[src/rtl/uart_tx_feeder_pkg.sv]
// Shared types and constants for the UART transmit feeder.
package uart_tx_pkg;

   localparam int UART_BYTE_W          = 8;
   localparam int DEFAULT_DEPTH        = 16;
   localparam int DEFAULT_BUSY_TIMEOUT = 8;

   typedef enum logic [1:0] {
      IDLE      = 2'd0,
      LAUNCH    = 2'd1,
      WAIT_RISE = 2'd2,
      WAIT_FALL = 2'd3
   } feeder_state_t;

endpackage

[src/rtl/uart_tx_feeder_if.sv]
// Byte stream in, launch port out: the handshake signals around the feeder.
// master = stream source / transmitter model side, slave = feeder side.
interface uart_tx_feeder_if;
   import uart_tx_pkg::*;

   logic                   in_valid;
   logic                   in_ready;
   logic [UART_BYTE_W-1:0] in_data;
   logic                   uart_start;
   logic [UART_BYTE_W-1:0] uart_data;
   logic                   uart_busy;

   modport master (
      output in_valid, in_data, uart_busy,
      input  in_ready, uart_start, uart_data
   );

   modport slave (
      input  in_valid, in_data, uart_busy,
      output in_ready, uart_start, uart_data
   );

endinterface

[src/rtl/uart_tx_feeder_fifo.sv]
// Synchronous FIFO with registered storage. Pointers carry one extra wrap bit,
// so full/empty come straight from pointer comparison. Head data is read
// combinationally; a push into an empty FIFO is only visible the next cycle.
module byte_fifo #(
   parameter int DEPTH = 16,
   parameter int WIDTH = 8
) (
   input  logic                   clk,
   input  logic                   rst_n,
   input  logic                   push,
   input  logic [WIDTH-1:0]       wr_data,
   input  logic                   pop,
   output logic [WIDTH-1:0]       rd_data,
   output logic                   full,
   output logic                   empty,
   output logic [$clog2(DEPTH):0] level
);

   localparam int AW = $clog2(DEPTH);

   logic [AW:0]      wr_ptr_q, wr_ptr_d;
   logic [AW:0]      rd_ptr_q, rd_ptr_d;
   logic [WIDTH-1:0] mem_q [DEPTH];
   logic             do_push;
   logic             do_pop;

   assign full    = (wr_ptr_q[AW] != rd_ptr_q[AW]) &&
                    (wr_ptr_q[AW-1:0] == rd_ptr_q[AW-1:0]);
   assign empty   = (wr_ptr_q == rd_ptr_q);
   assign level   = wr_ptr_q - rd_ptr_q;
   assign do_push = push & ~full;
   assign do_pop  = pop & ~empty;
   assign rd_data = mem_q[rd_ptr_q[AW-1:0]];

   // Pointer advance on accepted push / pop.
   always_comb begin
      wr_ptr_d = wr_ptr_q;
      rd_ptr_d = rd_ptr_q;
      if (do_push) wr_ptr_d = wr_ptr_q + (AW+1)'(1);
      if (do_pop)  rd_ptr_d = rd_ptr_q + (AW+1)'(1);
   end

   // Pointer registers; reset empties the queue.
   always_ff @(posedge clk or negedge rst_n) begin
      if (!rst_n) begin
         wr_ptr_q <= '0;
         rd_ptr_q <= '0;
      end else begin
         wr_ptr_q <= wr_ptr_d;
         rd_ptr_q <= rd_ptr_d;
      end
   end

   // Storage write; contents need no reset since pointers gate visibility.
   always_ff @(posedge clk) begin
      if (do_push) mem_q[wr_ptr_q[AW-1:0]] <= wr_data;
   end

endmodule

[src/rtl/uart_tx_feeder.sv]
// Byte queue + launch sequencer in front of the UART transmitter.
// Optional build macro: UART_TX_FEEDER_STATS_EN adds a sent_count output and a
// launch trace message in simulation.
//
// state     | meaning
// ----------+-----------------------------------------------------------
// IDLE      | waiting for a queued byte and an idle transmitter; pops head
// LAUNCH    | uart_start high this cycle; timeout counter loaded
// WAIT_RISE | waiting for busy to rise; gives up after BUSY_TIMEOUT cycles
// WAIT_FALL | transmitter busy; next launch allowed once it drops
//
// BUSY_TIMEOUT must be >= 2: the counter is loaded with BUSY_TIMEOUT-1 when
// leaving LAUNCH, so the timeout lands exactly BUSY_TIMEOUT cycles after the
// start pulse.
module uart_tx_feeder
   import uart_tx_pkg::*;
#(
   parameter int DEPTH        = DEFAULT_DEPTH,
   parameter int BUSY_TIMEOUT = DEFAULT_BUSY_TIMEOUT
) (
   input  logic                   clk,
   input  logic                   rst_n,
   uart_tx_feeder_if.slave        bus,
   output logic [$clog2(DEPTH):0] level,
   output logic                   idle,
   output logic                   err_timeout
`ifdef UART_TX_FEEDER_STATS_EN
   ,
   output logic [31:0]            sent_count
`endif
);

   localparam int TW = $clog2(BUSY_TIMEOUT + 1);

   feeder_state_t          state_q, state_d;
   logic [TW-1:0]          tmo_cnt_q, tmo_cnt_d;
   logic [UART_BYTE_W-1:0] uart_data_q, uart_data_d;
   logic                   uart_start_q, uart_start_d;
   logic                   err_timeout_q, err_timeout_d;

   logic                   fifo_full;
   logic                   fifo_empty;
   logic                   fifo_pop;
   logic [UART_BYTE_W-1:0] fifo_rd_data;

   byte_fifo #(
      .DEPTH (DEPTH),
      .WIDTH (UART_BYTE_W)
   ) u_fifo (
      .clk     (clk),
      .rst_n   (rst_n),
      .push    (bus.in_valid),
      .wr_data (bus.in_data),
      .pop     (fifo_pop),
      .rd_data (fifo_rd_data),
      .full    (fifo_full),
      .empty   (fifo_empty),
      .level   (level)
   );

   assign bus.in_ready   = ~fifo_full;
   assign bus.uart_start = uart_start_q;
   assign bus.uart_data  = uart_data_q;
   assign err_timeout    = err_timeout_q;
   assign idle           = fifo_empty && (state_q == IDLE);

   // Launch sequencing: next state, pop, data capture, timeout down-counter.
   always_comb begin
      state_d       = state_q;
      tmo_cnt_d     = tmo_cnt_q;
      uart_data_d   = uart_data_q;
      err_timeout_d = err_timeout_q;
      fifo_pop      = 1'b0;
      case (state_q)
         IDLE: begin
            if (!fifo_empty && !bus.uart_busy) begin
               fifo_pop    = 1'b1;
               uart_data_d = fifo_rd_data;
               state_d     = LAUNCH;
            end
         end
         LAUNCH: begin
            tmo_cnt_d = TW'(BUSY_TIMEOUT - 1);
            state_d   = WAIT_RISE;
         end
         WAIT_RISE: begin
            if (bus.uart_busy) begin
               state_d = WAIT_FALL;
            end else if (tmo_cnt_q <= TW'(1)) begin
               // Byte is dropped as consumed; flag stays until reset.
               err_timeout_d = 1'b1;
               state_d       = IDLE;
            end else begin
               tmo_cnt_d = tmo_cnt_q - TW'(1);
            end
         end
         WAIT_FALL: begin
            if (!bus.uart_busy) state_d = IDLE;
         end
         default: state_d = IDLE;
      endcase
      // Start is registered so it is glitch-free and coincides with LAUNCH.
      uart_start_d = (state_d == LAUNCH);
   end

   // FSM and output registers.
   always_ff @(posedge clk or negedge rst_n) begin
      if (!rst_n) begin
         state_q       <= IDLE;
         tmo_cnt_q     <= '0;
         uart_data_q   <= '0;
         uart_start_q  <= 1'b0;
         err_timeout_q <= 1'b0;
      end else begin
         state_q       <= state_d;
         tmo_cnt_q     <= tmo_cnt_d;
         uart_data_q   <= uart_data_d;
         uart_start_q  <= uart_start_d;
         err_timeout_q <= err_timeout_d;
      end
   end

`ifdef UART_TX_FEEDER_STATS_EN
   logic [31:0] sent_count_q, sent_count_d;

   assign sent_count = sent_count_q;

   // Launch counter, wraps naturally.
   always_comb begin
      sent_count_d = sent_count_q;
      if (state_q == LAUNCH) sent_count_d = sent_count_q + 32'd1;
   end

   // Launch counter register.
   always_ff @(posedge clk or negedge rst_n) begin
      if (!rst_n) sent_count_q <= '0;
      else        sent_count_q <= sent_count_d;
   end

`ifndef SYNTHESIS
   // Launch trace for simulation logs.
   always @(posedge clk) begin
      if (rst_n && state_q == LAUNCH) $display("[uart feeder] launch 0x%x", uart_data_q);
   end
`endif
`endif

endmodule
[src/flat_wrapper.sv]
// flat-port wrapper written by rule: the top's interface ports become plain ports
module uart_tx_feeder_flat import uart_tx_pkg::*;
#(
   parameter int DEPTH        = DEFAULT_DEPTH,
   parameter int BUSY_TIMEOUT = DEFAULT_BUSY_TIMEOUT
)
  (clk, rst_n, level, idle, err_timeout, bus_in_valid, bus_in_data, bus_uart_busy, bus_in_ready, bus_uart_start, bus_uart_data);
  uart_tx_feeder_if bus_i ();
  input  logic clk;
  input  logic rst_n;
  output logic [$clog2(DEPTH):0] level;
  output logic idle;
  output logic err_timeout;
  input wire logic [$bits(bus_i.in_valid)-1:0] bus_in_valid;
  input wire logic [$bits(bus_i.in_data)-1:0] bus_in_data;
  input wire logic [$bits(bus_i.uart_busy)-1:0] bus_uart_busy;
  output wire logic [$bits(bus_i.in_ready)-1:0] bus_in_ready;
  output wire logic [$bits(bus_i.uart_start)-1:0] bus_uart_start;
  output wire logic [$bits(bus_i.uart_data)-1:0] bus_uart_data;
  assign bus_i.in_valid = bus_in_valid;
  assign bus_i.in_data = bus_in_data;
  assign bus_i.uart_busy = bus_uart_busy;
  assign bus_in_ready = bus_i.in_ready;
  assign bus_uart_start = bus_i.uart_start;
  assign bus_uart_data = bus_i.uart_data;
  uart_tx_feeder #(.DEPTH(DEPTH), .BUSY_TIMEOUT(BUSY_TIMEOUT)) u_core (.clk(clk), .rst_n(rst_n), .bus(bus_i), .level(level), .idle(idle), .err_timeout(err_timeout));
endmodule
[config.mk]
export PLATFORM = asap7
export DESIGN_NAME = uart_tx_feeder_flat
export DESIGN_NICKNAME = d
export VERILOG_FILES = /design/src/rtl/uart_tx_feeder_pkg.sv /design/src/rtl/uart_tx_feeder_if.sv /design/src/rtl/uart_tx_feeder_fifo.sv /design/src/rtl/uart_tx_feeder.sv /design/src/flat_wrapper.sv
export SDC_FILE = /design/constraint.sdc
export NUM_CORES = 1
export LEC_CHECK = 0
export ABC_AREA = 1
export BUFFER_PORTS_ARGS = -buffer_cell BUFx3_ASAP7_75t_R
export CORE_MARGIN = 2
export CORE_UTILIZATION = 55
export CORNER = BC
export DETAILED_ROUTE_END_ITERATION = 8
export HOLD_SLACK_MARGIN = 12.0
export PLACE_DENSITY = 0.74
export RECOVER_POWER = 100
export REMOVE_ABC_BUFFERS = 1
export SYNTH_ARGS = -nofsm -noshare
export SYNTH_HDL_FRONTEND = slang
export SYNTH_SLANG_ARGS = --single-unit
[constraint.sdc]
# times in ps, capacitances in fF
create_clock -name clk -period 290 [get_ports clk]
set_input_delay 0 -clock clk [delete_from_list [all_inputs] [get_ports clk]]
set_output_delay 0 -clock clk [all_outputs]
set_load 1 [all_outputs]
**After elaboration in Yosys (flattened, before gate mapping)**

Memory sizes are Yosys's and may differ from the RTL's. A register that Yosys moved wholly into a read port is not among the register bits.
Cells that the tools add are included.

- ROM bits: 0
- Latch bits: 0
- Output and inout bits: 17
- Memory bits (writable): 128
- Flip-flop bits (word level): 18
- Memories: 1
- Word-level logic and storage cells: 49
- Bits of input ports: 12

Memories:

| memory | words | width | rd ports | clocked after memory_dff | write ports | RTL line | text |
|---|---|---|---|---|---|---|---|
| u_core.u_fifo.mem_q | 16 | 8 | 1 | 1 | 1 | uart_tx_feeder_fifo.sv:23 | `logic [WIDTH-1:0] mem_q [DEPTH];` |

- Reduce and logical (&&, ||, !) cells: 11
- Divide/modulo/power cells: 0
- Multiply operators: 0
- Shift-type cells: 0
- Add/sub/neg operators: 4
- Equal/unequal tests: 9
- Mux-type cells: 12
- Bitwise operators: 5
- Magnitude comparators: 1

Operators by type and width:

| cell | count |
|---|---|
| $add A5 B1 Y5 const B | 2 |
| $mux W2 | 4 |
| $mux W4 | 2 |
| $pmux W2 S4 | 1 |
| $pmux W4 S2 | 1 |
| $reduce_and A3 Y1 | 2 |
| $eq A5 B5 Y1 | 1 |
| $sub A5 B5 Y5 | 1 |
| $eq A2 B1 Y1 const B | 2 |
| $eq A2 B2 Y1 const B | 2 |
| $eq A4 B4 Y1 | 1 |
| $le A4 B1 Y1 const B | 1 |
| $mux W1 | 4 |
| $ne A2 B2 Y1 const B | 2 |
| $sub A4 B1 Y4 const B | 1 |
| $logic_and A1 B1 Y1 | 3 |
| $logic_not A1 Y1 | 3 |
| $not A1 Y1 | 3 |
| $and A1 B1 Y1 | 2 |
| $logic_not A2 Y1 | 1 |
| $reduce_and A2 Y1 | 1 |
| $reduce_bool A2 Y1 | 1 |
| $ne A1 B1 Y1 | 1 |

**Depth between registers and ports, before layout**

Gate-level depths: netlist of the first run.

- Depth after elaboration: 6
- Gate-level depth with buffers: 9
- Depth with buffers taken out: 8

**By module**

Synthesis of the first run repeated with hierarchy kept, for this count alone.

- Cells, all modules: 1137
- Area, all modules: 145.523 µm²

By module, submodules not included:

| module | cells an instance | sequential area each (µm²) | area an instance (µm²) | instances |
|---|---|---|---|---|
| byte_fifo | 1039 | 41.116 | 131.264 | 1 |
| uart_tx_feeder | 98 | 6.065 | 14.259 | 1 |

**Least setup slack after synthesis of the first run**

OpenSTA, ideal clock, no wires.

- Kind: register to output
- From: register u_core.u_fifo.rd_ptr_q[0]
- To: output level[3]
- Required time: 290.0 ps
- Path buffers: 3
- Arrival: 223.8 ps
- Stages on the path, launching flop included: 8
- Slack: 66.2 ps
- Cells stage by stage: DFFASRHQNx1 -> BUFx2 -> BUFx2 -> BUFx2 -> NOR2x1 -> FAx1 -> FAx1 -> XOR2x2

- Longest elaborated chain between the ends: 1

RTL lines:

| item | RTL line | text |
|---|---|---|
| from (decl) | uart_tx_feeder_fifo.sv:22 | `logic [AW:0] rd_ptr_q, rd_ptr_d;` |
| from (signal assigned) | uart_tx_feeder_fifo.sv:50 | `rd_ptr_q <= rd_ptr_d;` |
| $sub A5 B5 Y5 | uart_tx_feeder_fifo.sv:30 | `assign level = wr_ptr_q - rd_ptr_q;` |
| to (decl) | flat_wrapper.sv:11 | `output logic [$clog2(DEPTH):0] level;` |

Every way passes these cells.

**Worst setup path after layout of the first run**

- From: register u_core.u_fifo.rd_ptr_q[0]
- To: register u_core.uart_data_q[1] (netlist: u_core.bus.uart_data[1]) (read register of u_core.u_fifo.mem_q)

- Longest elaborated chain between the ends: 4

RTL lines:

| item | RTL line | text |
|---|---|---|
| $eq A5 B5 Y1 | uart_tx_feeder_fifo.sv:29 | `assign empty = (wr_ptr_q == rd_ptr_q);` |
| $logic_not A1 Y1 | uart_tx_feeder.sv:76 | `if (!fifo_empty && !bus.uart_busy) begin` |
| $logic_and A1 B1 Y1 | uart_tx_feeder.sv:76 |  |
| $reduce_and A2 Y1 (no source line) | n/a |  |
| to (decl) | uart_tx_feeder.sv:37 | `logic [UART_BYTE_W-1:0] uart_data_q, uart_data_d;` |

Parallel ways exist; a longest one is shown, timed or not.
A chain may end at the register's enable or synchronous reset.

==> results of run 1 <==
-- layout make-up --
type	instances	share of cell area
tap	110	0.02294
inverter	181	0.05661
multi-input combinational	628	0.4838
tie	26	0.008132
sequential	154	0.3374
clock inverter	6	0.005942
clock buffer	26	0.04327
timing repair buffer	73	0.04191
-- flip-flops by register name (all words and copies together), names as in the netlist --
signal                  count
u_core.u_fifo.mem_q       128
u_core.bus.uart_data        8
u_core.u_fifo.rd_ptr_q      5
u_core.u_fifo.wr_ptr_q      5
u_core.tmo_cnt_q            4
u_core.state_q              2
u_core.bus.uart_start       1
u_core.err_timeout          1
-- cells by family after synthesis --
| group | Yosys count | synth area share |
|---|---|---|
| buf+inv | 236 | 0.09695 |
| xor+xnor | 17 | 0.02154 |
| simple gates | 206 | 0.1441 |
| compound gates | 403 | 0.3631 |
| flops | 154 | 0.3708 |
| other cells | 1 | 0.0003438 |
| fa+ha+maj | 2 | 0.003209 |
-- how the worst max path moves through the flow --
stage | slack, ps | cells past startpoint | end | startpoint
after floorplan | -534 | 5 | u_core.u_fifo.wr_ptr_q[0]$_DFFE_PN0P_ | u_core.u_fifo.rd_ptr_q[0]$_DFFE_PN0P_
after global placement | 49 | 6 | level[2] | u_core.u_fifo.rd_ptr_q[1]$_DFFE_PN0P_
after detailed placement | 46 | 6 | level[3] | u_core.u_fifo.rd_ptr_q[1]$_DFFE_PN0P_
after CTS | 19 | 6 | level[3] | u_core.u_fifo.rd_ptr_q[1]$_DFFE_PN0P_
after global routing | 9 | 6 | level[3] | u_core.u_fifo.rd_ptr_q[1]$_DFFE_PN0P_
final | -19 | 7 | u_core.bus.uart_data[1]$_DFFE_PN0P_ | u_core.u_fifo.rd_ptr_q[0]$_DFFE_PN0P_
-- power by group --
part	leakage [nW]	internal [W]	switching, W
logic	45.8	0.00106	0.00170
clock network	6.39	0.000610	0.000353
registers	23.5	0.00148	0.000214
-- critical path, stage by stage (launching register included) --
cell and delay (ps):
DFFASRHQNx1 67, BUFx6f 31, AND2x2 49, AOI211x1 13
NOR2x1 14, NOR2x1 11, NOR2x1 10, AOI21x1 11
-- routing by layer --
metal | GRT usage | vias to the layer above | share of wire
M7 | 0 | - | 0
M6 | 0 | 0 | 0
M5 | 0.01675 | 0 | 0.011
M4 | 0.01905 | 23 | 0.095
M3 | 0.1659 | 415 | 0.48
M2 | 0.2230 | 4868 | 0.41
M1 | - | 3345 | -
-- per-stage QoR --
step / hold slack [ps] / cells
after global routing: 14.15 / 1204
after global placement: 7.514 / 1146
after CTS: 13.24 / 1204
final: 14.13 / 1204
after detailed placement: 7.682 / 1146
after floorplan: -16.90 / 989
-- what timing repair did --
action / CTS / global route
setup buffers: 1 / 0
setup endpoints to repair: 3 / 0
hold endpoints to repair: 176 / 0
hold buffers: 25 / 0
-- cell usage in the layout (no fill, tap or decap), types with 3 or more instances in the layout --
cell type and count:
NOR2x1 75, DFFHQNx1 128, XNOR2x2 7, BUFx24 4
NAND3x1 4, INVx1 181, OA21x2 12, BUFx12 3
AOI211x1 5, AO21x1 35, OAI21x1 310, DFFASRHQNx1 26
AND2x2 37, AOI21x1 37, NAND2x1 86, BUFx2 44
AND3x1 3, TIEHIx1 26, BUFx3 27, BUFx10 16
XOR2x2 9
-- cell usage after synthesis (all sizes together) --
| cell | n | area [sq um] |
|---|---|---|
| OAI21 | 310 | 36.16 |
| INV | 181 | 7.917 |
| DFFHQN | 128 | 37.32 |
| NAND2 | 86 | 7.523 |
| NOR2 | 75 | 6.561 |
| BUF | 55 | 4.418 |
| AND2 | 37 | 3.237 |
| AOI21 | 37 | 4.316 |
| AO21 | 35 | 3.062 |
| DFFASRHQN | 26 | 9.856 |
| OA21 | 12 | 1.225 |
| XOR2 | 10 | 1.618 |
| XNOR2 | 7 | 1.123 |
| AOI211 | 5 | 0.8748 |
| NAND3 | 4 | 0.6415 |
| AND3 | 3 | 0.2624 |
| AO22 | 2 | 0.2624 |
| FA | 2 | 0.4082 |
| AND4 | 1 | 0.1021 |
| AO221 | 1 | 0.1458 |
| AOI22 | 1 | 0.1458 |
| TIEHI | 1 | 0.04374 |
==> impl_metrics.env, run 1 <==
export IMPL_clock_sinks=154
export IMPL_leakage_nw=75.72
export IMPL_h_tree_depth=4
export IMPL_slew_violations=0
export IMPL_rsz0062_at_grt="false"
export IMPL_place_congestion=0.5715
export IMPL_firstDrtPassIters=4
export IMPL_power_density_nw_per_um2=38750
export IMPL_worstReg2RegEnd="u_core.bus.uart_data[1]$_DFFE_PN0P_"
export IMPL_die_area_sq_um=369.0
export IMPL_cts_resized=0
export IMPL_pre_cts_ws_ps=46.09
export IMPL_insertedDiodeCount=0
export IMPL_ys_seq_elements=154
export IMPL_finalSetupViolCount=8
export IMPL_fmax_mhz=3241
export IMPL_netlist_instances=1019
export IMPL_row_count=55
export IMPL_netlist_cell_type_count=25
export IMPL_worst_slew_pin_slew_ps=267.6
export IMPL_ff2ff_path_depth=7
export IMPL_grt_total_usage=0.08717
export IMPL_crit_arrival_ps=355
export IMPL_worstHoldPathType="in -> reg"
export IMPL_required_ps=337
export IMPL_drtIter0Drc=179
export IMPL_hp_start="bus_in_data[4]"
export IMPL_cap_violations=0
export IMPL_path_clk_slew_ps=14
export IMPL_final_nets=1095
export IMPL_finalClockSkew_ps=4.991
export IMPL_dp_hpwl_mm=1.759
export IMPL_grt_pass1_vias=7509
export IMPL_critPathMaxFanout=67
export IMPL_avgViaCountPerCell=7.185
export IMPL_antenna_left=0
export IMPL_slew_headroom=0.1637
export IMPL_fin_setup_tns_ps=-116.7
export IMPL_cp_start_kind="flop"
export IMPL_hold_viol=0
export IMPL_routedWlPerCell_um=2.154
export IMPL_r2r_slack_ps=-19
export IMPL_start_util=0.5666
export IMPL_coreArea_sq_um=224.5
export IMPL_synth_warnings=1
export IMPL_grt_ovfl_total=0
export IMPL_status="complete, but fails checks"
export IMPL_die_w_um=19.21
export IMPL_num_vias=8651
export IMPL_reg2reg_from="u_core.u_fifo.rd_ptr_q[0]$_DFFE_PN0P_"
export IMPL_clockRootBuffer="BUFx4"
export IMPL_drcViolationCount=0
export IMPL_cts_made_buffers=17
export IMPL_fin_area_sq_um=139.9
export IMPL_syn_area_sq_um=127.2
export IMPL_fin_ws_ps=-18.53
export IMPL_io_buffers=28
export IMPL_dieHeight_um=19.21
export IMPL_dr_wl_m3_mm=1.241
export IMPL_io_pins=29
export IMPL_cts_tree="built"
export IMPL_min_to="u_core.u_fifo.mem_q[4][4]$_DFFE_PP_"
export IMPL_wl_mm=2.593
export IMPL_final_core_util=0.6229
export IMPL_multiInputGateArea_sq_um=67.67
export IMPL_area_delta_synth_final_pct=9.924
export IMPL_n_fill_cell=1177
export IMPL_clk_latency_ps=64
export IMPL_end_kind="flop"
export IMPL_critical_path_class="reg -> reg"
export IMPL_dpl_cell_area_sq_um=131.5
export IMPL_grt_pass1_wl_mm=4.060
export IMPL_violations="setup timing"
export IMPL_wl_m2_mm=1.074
export IMPL_regArea_sq_um=47.18
export IMPL_clock_path_buffers=2
export IMPL_m4_length_um=247
export IMPL_holdPathStages=4
export IMPL_min_period_ps=308.5
export IMPL_synth_area_per_cell_sq_um=0.1249
export IMPL_vdd_drop_max_mv=10.89
export IMPL_synth_seq_area_share=0.3708
export IMPL_drive_gt1_frac=0.1554
export IMPL_grt_max_degree=68
export IMPL_period_share=1.064
export IMPL_p_total_w=0.005419
(Power assumes the default switching activity.)
==> run 2, diff against run 1 <==
CORE_UTILIZATION = 42   (was 55)
PLACE_DENSITY = unset   (was 0.74)
clock period = 380 ps   (was 290 ps; I/O delays follow)
==> run 2 against run 1 <==
Net effect: the flow now finishes without violations; maximum frequency decreased by 0.43%; via count shrank 1.1%; register-to-register slack better by 89 ps; clock power shrank 29%; sequential power fell by 23%; die area grew 24%; critical path depth stayed put; flip-flop and latch count unchanged; critical endpoint is now u_core.u_fifo.mem_q[5][3]$_DFFE_PP_.
==> impl_metrics.env, run 2 (synthesis gave the netlist of run 1 again) <==
export IMPL_worst_slew_pin_slew_ps=245.5
export IMPL_routedWlPerCell_um=2.312
export IMPL_grt_pass1_vias=7666
export IMPL_m3_usage=0.1406
export IMPL_avgViaCountPerCell=7.079
export IMPL_grt_total_usage=0.07529
export IMPL_grt_max_degree=92
export IMPL_largest_reg_flops=128
export IMPL_drcViolationCount=0
export IMPL_num_vias=8559
export IMPL_m2_usage=0.1955
export IMPL_io_buffers=28
export IMPL_finalClockSkew_ps=4.702
export IMPL_status="finished clean"
export IMPL_row_count=63
export IMPL_final_nets=1086
export IMPL_dpl_cell_area_sq_um=131.3
export IMPL_slew_headroom=0.2328
export IMPL_leakage_nw=74.36
export IMPL_cap_violations=0
export IMPL_grt_ovfl_total=0
export IMPL_fin_setup_tns_ps=0
export IMPL_drtIter0Drc=114
export IMPL_min_period_ps=309.9
export IMPL_required_ps=428
export IMPL_dieHeight_um=21.40
export IMPL_n_fill_cell=1601
export IMPL_clock_sinks=154
export IMPL_h_tree_depth=4
export IMPL_layout_cells_non_filler=1209
export IMPL_path_clk_slew_ps=13
export IMPL_drive_gt1_frac=0.1477
export IMPL_cts_tree="built"
export IMPL_io_pins=29
export IMPL_grt_util_m4=0.01625
export IMPL_die_w_um=21.40
export IMPL_fin_area_sq_um=138.7
export IMPL_antenna_left=0
export IMPL_fmax_mhz=3227
export IMPL_ff2ff_path_depth=7
export IMPL_finalSetupViolCount=0
export IMPL_slew_violations=0
export IMPL_crit_path_start="u_core.u_fifo.rd_ptr_q[3]$_DFFE_PN0P_"
export IMPL_cts_resized=0
export IMPL_end_kind="flop"
export IMPL_post_cts_setup_buffer_count=0
export IMPL_power_density_nw_per_um2=29370
export IMPL_final_common_cell="OAI21x1"
export IMPL_final_cell_mix="OAI21x1 (310), INVx1 (180), DFFHQNx1 (128)"
export IMPL_die_area_sq_um=458.1
export IMPL_worstReg2RegEnd="u_core.u_fifo.mem_q[5][3]$_DFFE_PP_"
export IMPL_wl_mm=2.795
export IMPL_period_share=0.8154
export IMPL_start_util=0.4315
export IMPL_clockRootBuffer="BUFx4"
export IMPL_final_core_util=0.4704
export IMPL_worstHoldPathType="in -> reg"
export IMPL_crit_arrival_ps=358
export IMPL_cp_start_kind="flop"
export IMPL_critical_path_class="reg -> reg"
export IMPL_hold_viol=0
export IMPL_clk_latency_ps=64
export IMPL_dp_cells=1155
export IMPL_gr_max_usage_layer="M2"
export IMPL_cts_made_buffers=17
export IMPL_dp_hpwl_mm=1.840
export IMPL_vdd_drop_max_mv=8.778
export IMPL_crit_end="u_core.u_fifo.mem_q[5][3]$_DFFE_PP_"
export IMPL_coreArea_sq_um=294.9
export IMPL_place_congestion=0.5492
export IMPL_r2r_slack_ps=70
export IMPL_reg2reg_from="u_core.u_fifo.rd_ptr_q[3]$_DFFE_PN0P_"
export IMPL_grt_pass1_wl_mm=4.284
export IMPL_firstDrtPassIters=3
export IMPL_area_delta_synth_final_pct=9.008
export IMPL_critPathMaxFanout=51
export IMPL_clock_path_buffers=2
export IMPL_insertedDiodeCount=0
export IMPL_rsz0062_at_grt="false"
run 2: metal layers:
metal  wire, um  vias to the layer above
M6            0                        0
M2         1294                     4883
M7            0                        -
M4          170                       25
M5           32                        0
M1            -                     3326
M3         1299                      325
run 2: repair_timing:
item | 4_1_cts | 5_1_grt
hold buffers | 24 | 0
endpoints found under the setup margin | 0 | 0
hold endpoints to repair | 139 | 0
run 2: power breakdown:
part           internal, W  switching (W)  leakage (nW)
registers          0.00113       0.000168          23.5
clock network     0.000422       0.000257          5.74
logic             0.000804        0.00129          45.1
total              0.00235        0.00172          74.4
run 2: worst max-delay path, cell delays in order, from the launching register on:
cell and delay [ps]:
DFFASRHQNx1 70, XOR2x2 36, NOR2x1 11, NAND2x1 11, OAI21x1 17, BUFx2 81
OAI21x1 20, OAI21x1 10
run 2: worst min-delay path by stage:
| stage | start | end | slack, ps | cells after the start |
|---|---|---|---|---|
| after detailed placement | rst_n | u_core.bus.uart_start$_DFF_PN0_ | 8 | 1 |
| after CTS | bus_in_data[0] | u_core.u_fifo.mem_q[5][0]$_DFFE_PP_ | 13 | 3 |
| after global routing | bus_in_data[0] | u_core.u_fifo.mem_q[13][0]$_DFFE_PP_ | 13 | 3 |
| after global placement | rst_n | u_core.bus.uart_start$_DFF_PN0_ | 8 | 1 |
| final | bus_in_data[0] | u_core.u_fifo.mem_q[12][0]$_DFFE_PP_ | 14 | 3 |
| after floorplan | rst_n | u_core.bus.uart_data[0]$_DFFE_PN0P_ | -17 | 0 |
run 2: area by class of cell:
type                    count  area [sq um]  area share
clock buffers              25         5.526     0.03984
tie cells                  26         1.137    0.008200
well taps                 126         3.674     0.02649
inverters                 181         7.932     0.05719
multi-input cells         628         67.67      0.4879
flip-flops and latches    154         47.18      0.3402
repair buffers             64         5.074     0.03659
clock inverters             5        0.4957    0.003574
run 2: stage by stage:
stage,hold WS (ps),worst slack (ps),total power [W]
detailed placement,7.947,108.7,0.003417
finish,14.39,70.13,0.004073
global route,13.40,59.77,0.004224
global placement,7.730,111.0,0.003408
floorplan,-16.90,-444.3,0.003244
CTS,12.78,67.35,0.004095
==> run 3, diff against run 2 <==
clock period = 270 ps   (was 380 ps; I/O delays follow)
==> run 3 against run 2 <==
Net effect: global-route usage is essentially flat; final cell count grew 2.0%; routed wire length shrank 0.25%; sequential share of layout area shrank 0.57 points; clock-buffer cell count shrank 2; clock skew grew 0.30 ps; critical path depth grew 1; largest power group unchanged; highest routed layer unchanged.
==> impl_metrics.env, run 3 (synthesis gave the netlist of run 1 again) <==
export IMPL_finalClockSkew_ps=4.998
export IMPL_largest_reg_flops=128
export IMPL_drcViolationCount=0
export IMPL_grt_pass1_wl_mm=4.289
export IMPL_dr_wl_m3_mm=1.321
export IMPL_pre_cts_ws_ps=37.06
export IMPL_io_buffers=28
export IMPL_critPathMaxFanout=15
export IMPL_clock_sinks=154
export IMPL_dieHeight_um=21.40
export IMPL_io_pins=29
export IMPL_min_period_ps=255.6
export IMPL_clock_path_buffers=2
export IMPL_die_area_sq_um=458.1
export IMPL_firstDrtPassIters=2
export IMPL_antenna_left=0
export IMPL_grt_total_usage=0.07504
export IMPL_power_density_nw_per_um2=40650
export IMPL_required_ps=317
export IMPL_crit_arrival_ps=303
export IMPL_final_common_cell="OAI21x1"
export IMPL_dp_hpwl_mm=1.908
export IMPL_fin_setup_tns_ps=0
export IMPL_insertedDiodeCount=0
export IMPL_start_util=0.4315
export IMPL_path_cells="BUFx2 -> INVx1 -> BUFx3 -> OAI21x1 -> NOR2x1 -> NOR2x1 -> NOR2x1 -> AOI21x1"
export IMPL_row_count=63
export IMPL_drtIter0Drc=227
export IMPL_cp_start_kind="flop"
export IMPL_critPathMaxStageDelay_ps=57
export IMPL_final_nets=1108
export IMPL_cts_tree="built"
export IMPL_slew_headroom=0.4154
export IMPL_place_congestion=0.5474
export IMPL_fin_ws_ps=14.43
export IMPL_hold_viol=0
export IMPL_die_w_um=21.40
export IMPL_grt_max_degree=43
export IMPL_grt_pass1_vias=7571
export IMPL_worst_slew_pin_slew_ps=187.1
export IMPL_vdd_drop_max_mv=10.60
export IMPL_coreArea_sq_um=294.9
export IMPL_slowest_stage="DFFASRHQNx1"
export IMPL_end_kind="flop"
export IMPL_cts_made_buffers=17
export IMPL_worstHoldPathType="in -> reg"
export IMPL_status="finished clean"
export IMPL_cap_violations=0
export IMPL_rsz0062_at_grt="false"
export IMPL_m4_length_um=195
export IMPL_routedWlPerCell_um=2.261
export IMPL_clk_latency_ps=64
export IMPL_critical_path_class="reg -> reg"
export IMPL_drive_gt1_frac=0.1671
export IMPL_clockRootBuffer="BUFx4"
export IMPL_h_tree_depth=4
export IMPL_fmax_mhz=3913
export IMPL_wl_m2_mm=1.244
export IMPL_path_clk_slew_ps=14
export IMPL_period_share=0.9466
export IMPL_slew_violations=0
export IMPL_leakage_nw=76.13
export IMPL_crit_family="buffers and inverters"
export IMPL_num_vias=8616
export IMPL_critPathBufInv=3
export IMPL_avgViaCountPerCell=6.988
export IMPL_grt_ovfl_total=0
export IMPL_wl_mm=2.788
export IMPL_area_delta_synth_final_pct=10.86
export IMPL_final_cell_mix="OAI21x1 (310), INVx1 (179), DFFHQNx1 (128)"
export IMPL_top_layer="M5"
export IMPL_finalSetupViolCount=0
export IMPL_crit_top_cell="NOR2x1"
-- run 3: cell types whose count changed in the layout (fill, tap and decap cells not counted), sizes merged --
cell and change:
INV +3, BUF +20, CKINVDC +1
-- run 3: what timing repair did --
action,CTS,global route
pin swaps,0,1
resized for setup,2,1
hold endpoints to repair,180,0
setup buffers,1,2
setup endpoints to repair,4,2
cloned,0,0
hold buffers,27,0
-- run 3: through the flow --
step	utilization	area (sq um)	std cells	hold WS, ps	power, W
global route	0.4784	141.0	1233	14.20	0.005949
global placement	0.4507	132.9	1171	8.145	0.004807
finish	0.4784	141.0	1233	13.60	0.005733
CTS	0.4788	141.2	1231	12.66	0.005763
detailed placement	0.4507	132.9	1171	8.059	0.004817
floorplan	-	123.9	989	-16.90	0.004379
-- run 3: path summary, 6_finish.rpt --
kind / cells past startpoint / slack, ps / end / from
setup / recovery: 8 / 14 / u_core.bus.uart_data[2]$_DFFE_PN0P_ / u_core.u_fifo.rd_ptr_q[2]$_DFFE_PN0P_
hold / removal: 3 / 14 / u_core.u_fifo.mem_q[12][4]$_DFFE_PP_ / bus_in_data[4]
setup reg to reg: 8 / 14 / u_core.bus.uart_data[2]$_DFFE_PN0P_ / u_core.u_fifo.rd_ptr_q[2]$_DFFE_PN0P_
hold reg to reg: 1 / 41 / u_core.tmo_cnt_q[0]$_DFFE_PN0P_ / u_core.tmo_cnt_q[0]$_DFFE_PN0P_
max in group asynchronous: 7 / 226 / u_core.bus.uart_data[2]$_DFFE_PN0P_ / rst_n
min in group asynchronous: 7 / 15 / u_core.state_q[0]$_DFF_PN0_ / rst_n
-- run 3: power by group --
| part | total (W) | internal [W] | switching [W] |
|---|---|---|---|
| clock | 0.000943 | 0.000561 | 0.000381 |
| combinational | 0.00299 | 0.00114 | 0.00185 |
| sequential | 0.00180 | 0.00159 | 0.000211 |
| total | 0.00573 | 0.00329 | 0.00244 |
-- run 3: area by class of cell --
cell class	count	area, sq um
Clock buffer	23	5.147
Clock inverter	9	1.021
Fill cell	1534	153.8
Inverter	181	7.946
Multi-Input combinational cell	628	67.67
Sequential cell	154	47.18
Tap cell	126	3.674
Tie cell	26	1.137
Timing Repair Buffer	86	7.275
-- run 3: worst register-to-register path: cells and delay by family (launching register included) --
| kind | cells | stage delay (ps) |
|---|---|---|
| simple gates | 3 | 31 |
| flops | 1 | 57 |
| compound gates | 2 | 25 |
| buf+inv | 3 | 128 |
-- run 3: per-layer routing --
metal / GRT usage / vias to the layer above
M1: - / 3371
M7: 0 / -
M4: 0.01786 / 19
M2: 0.1924 / 4884
M6: 0 / 0
M5: 0.01277 / 0
M3: 0.1417 / 342
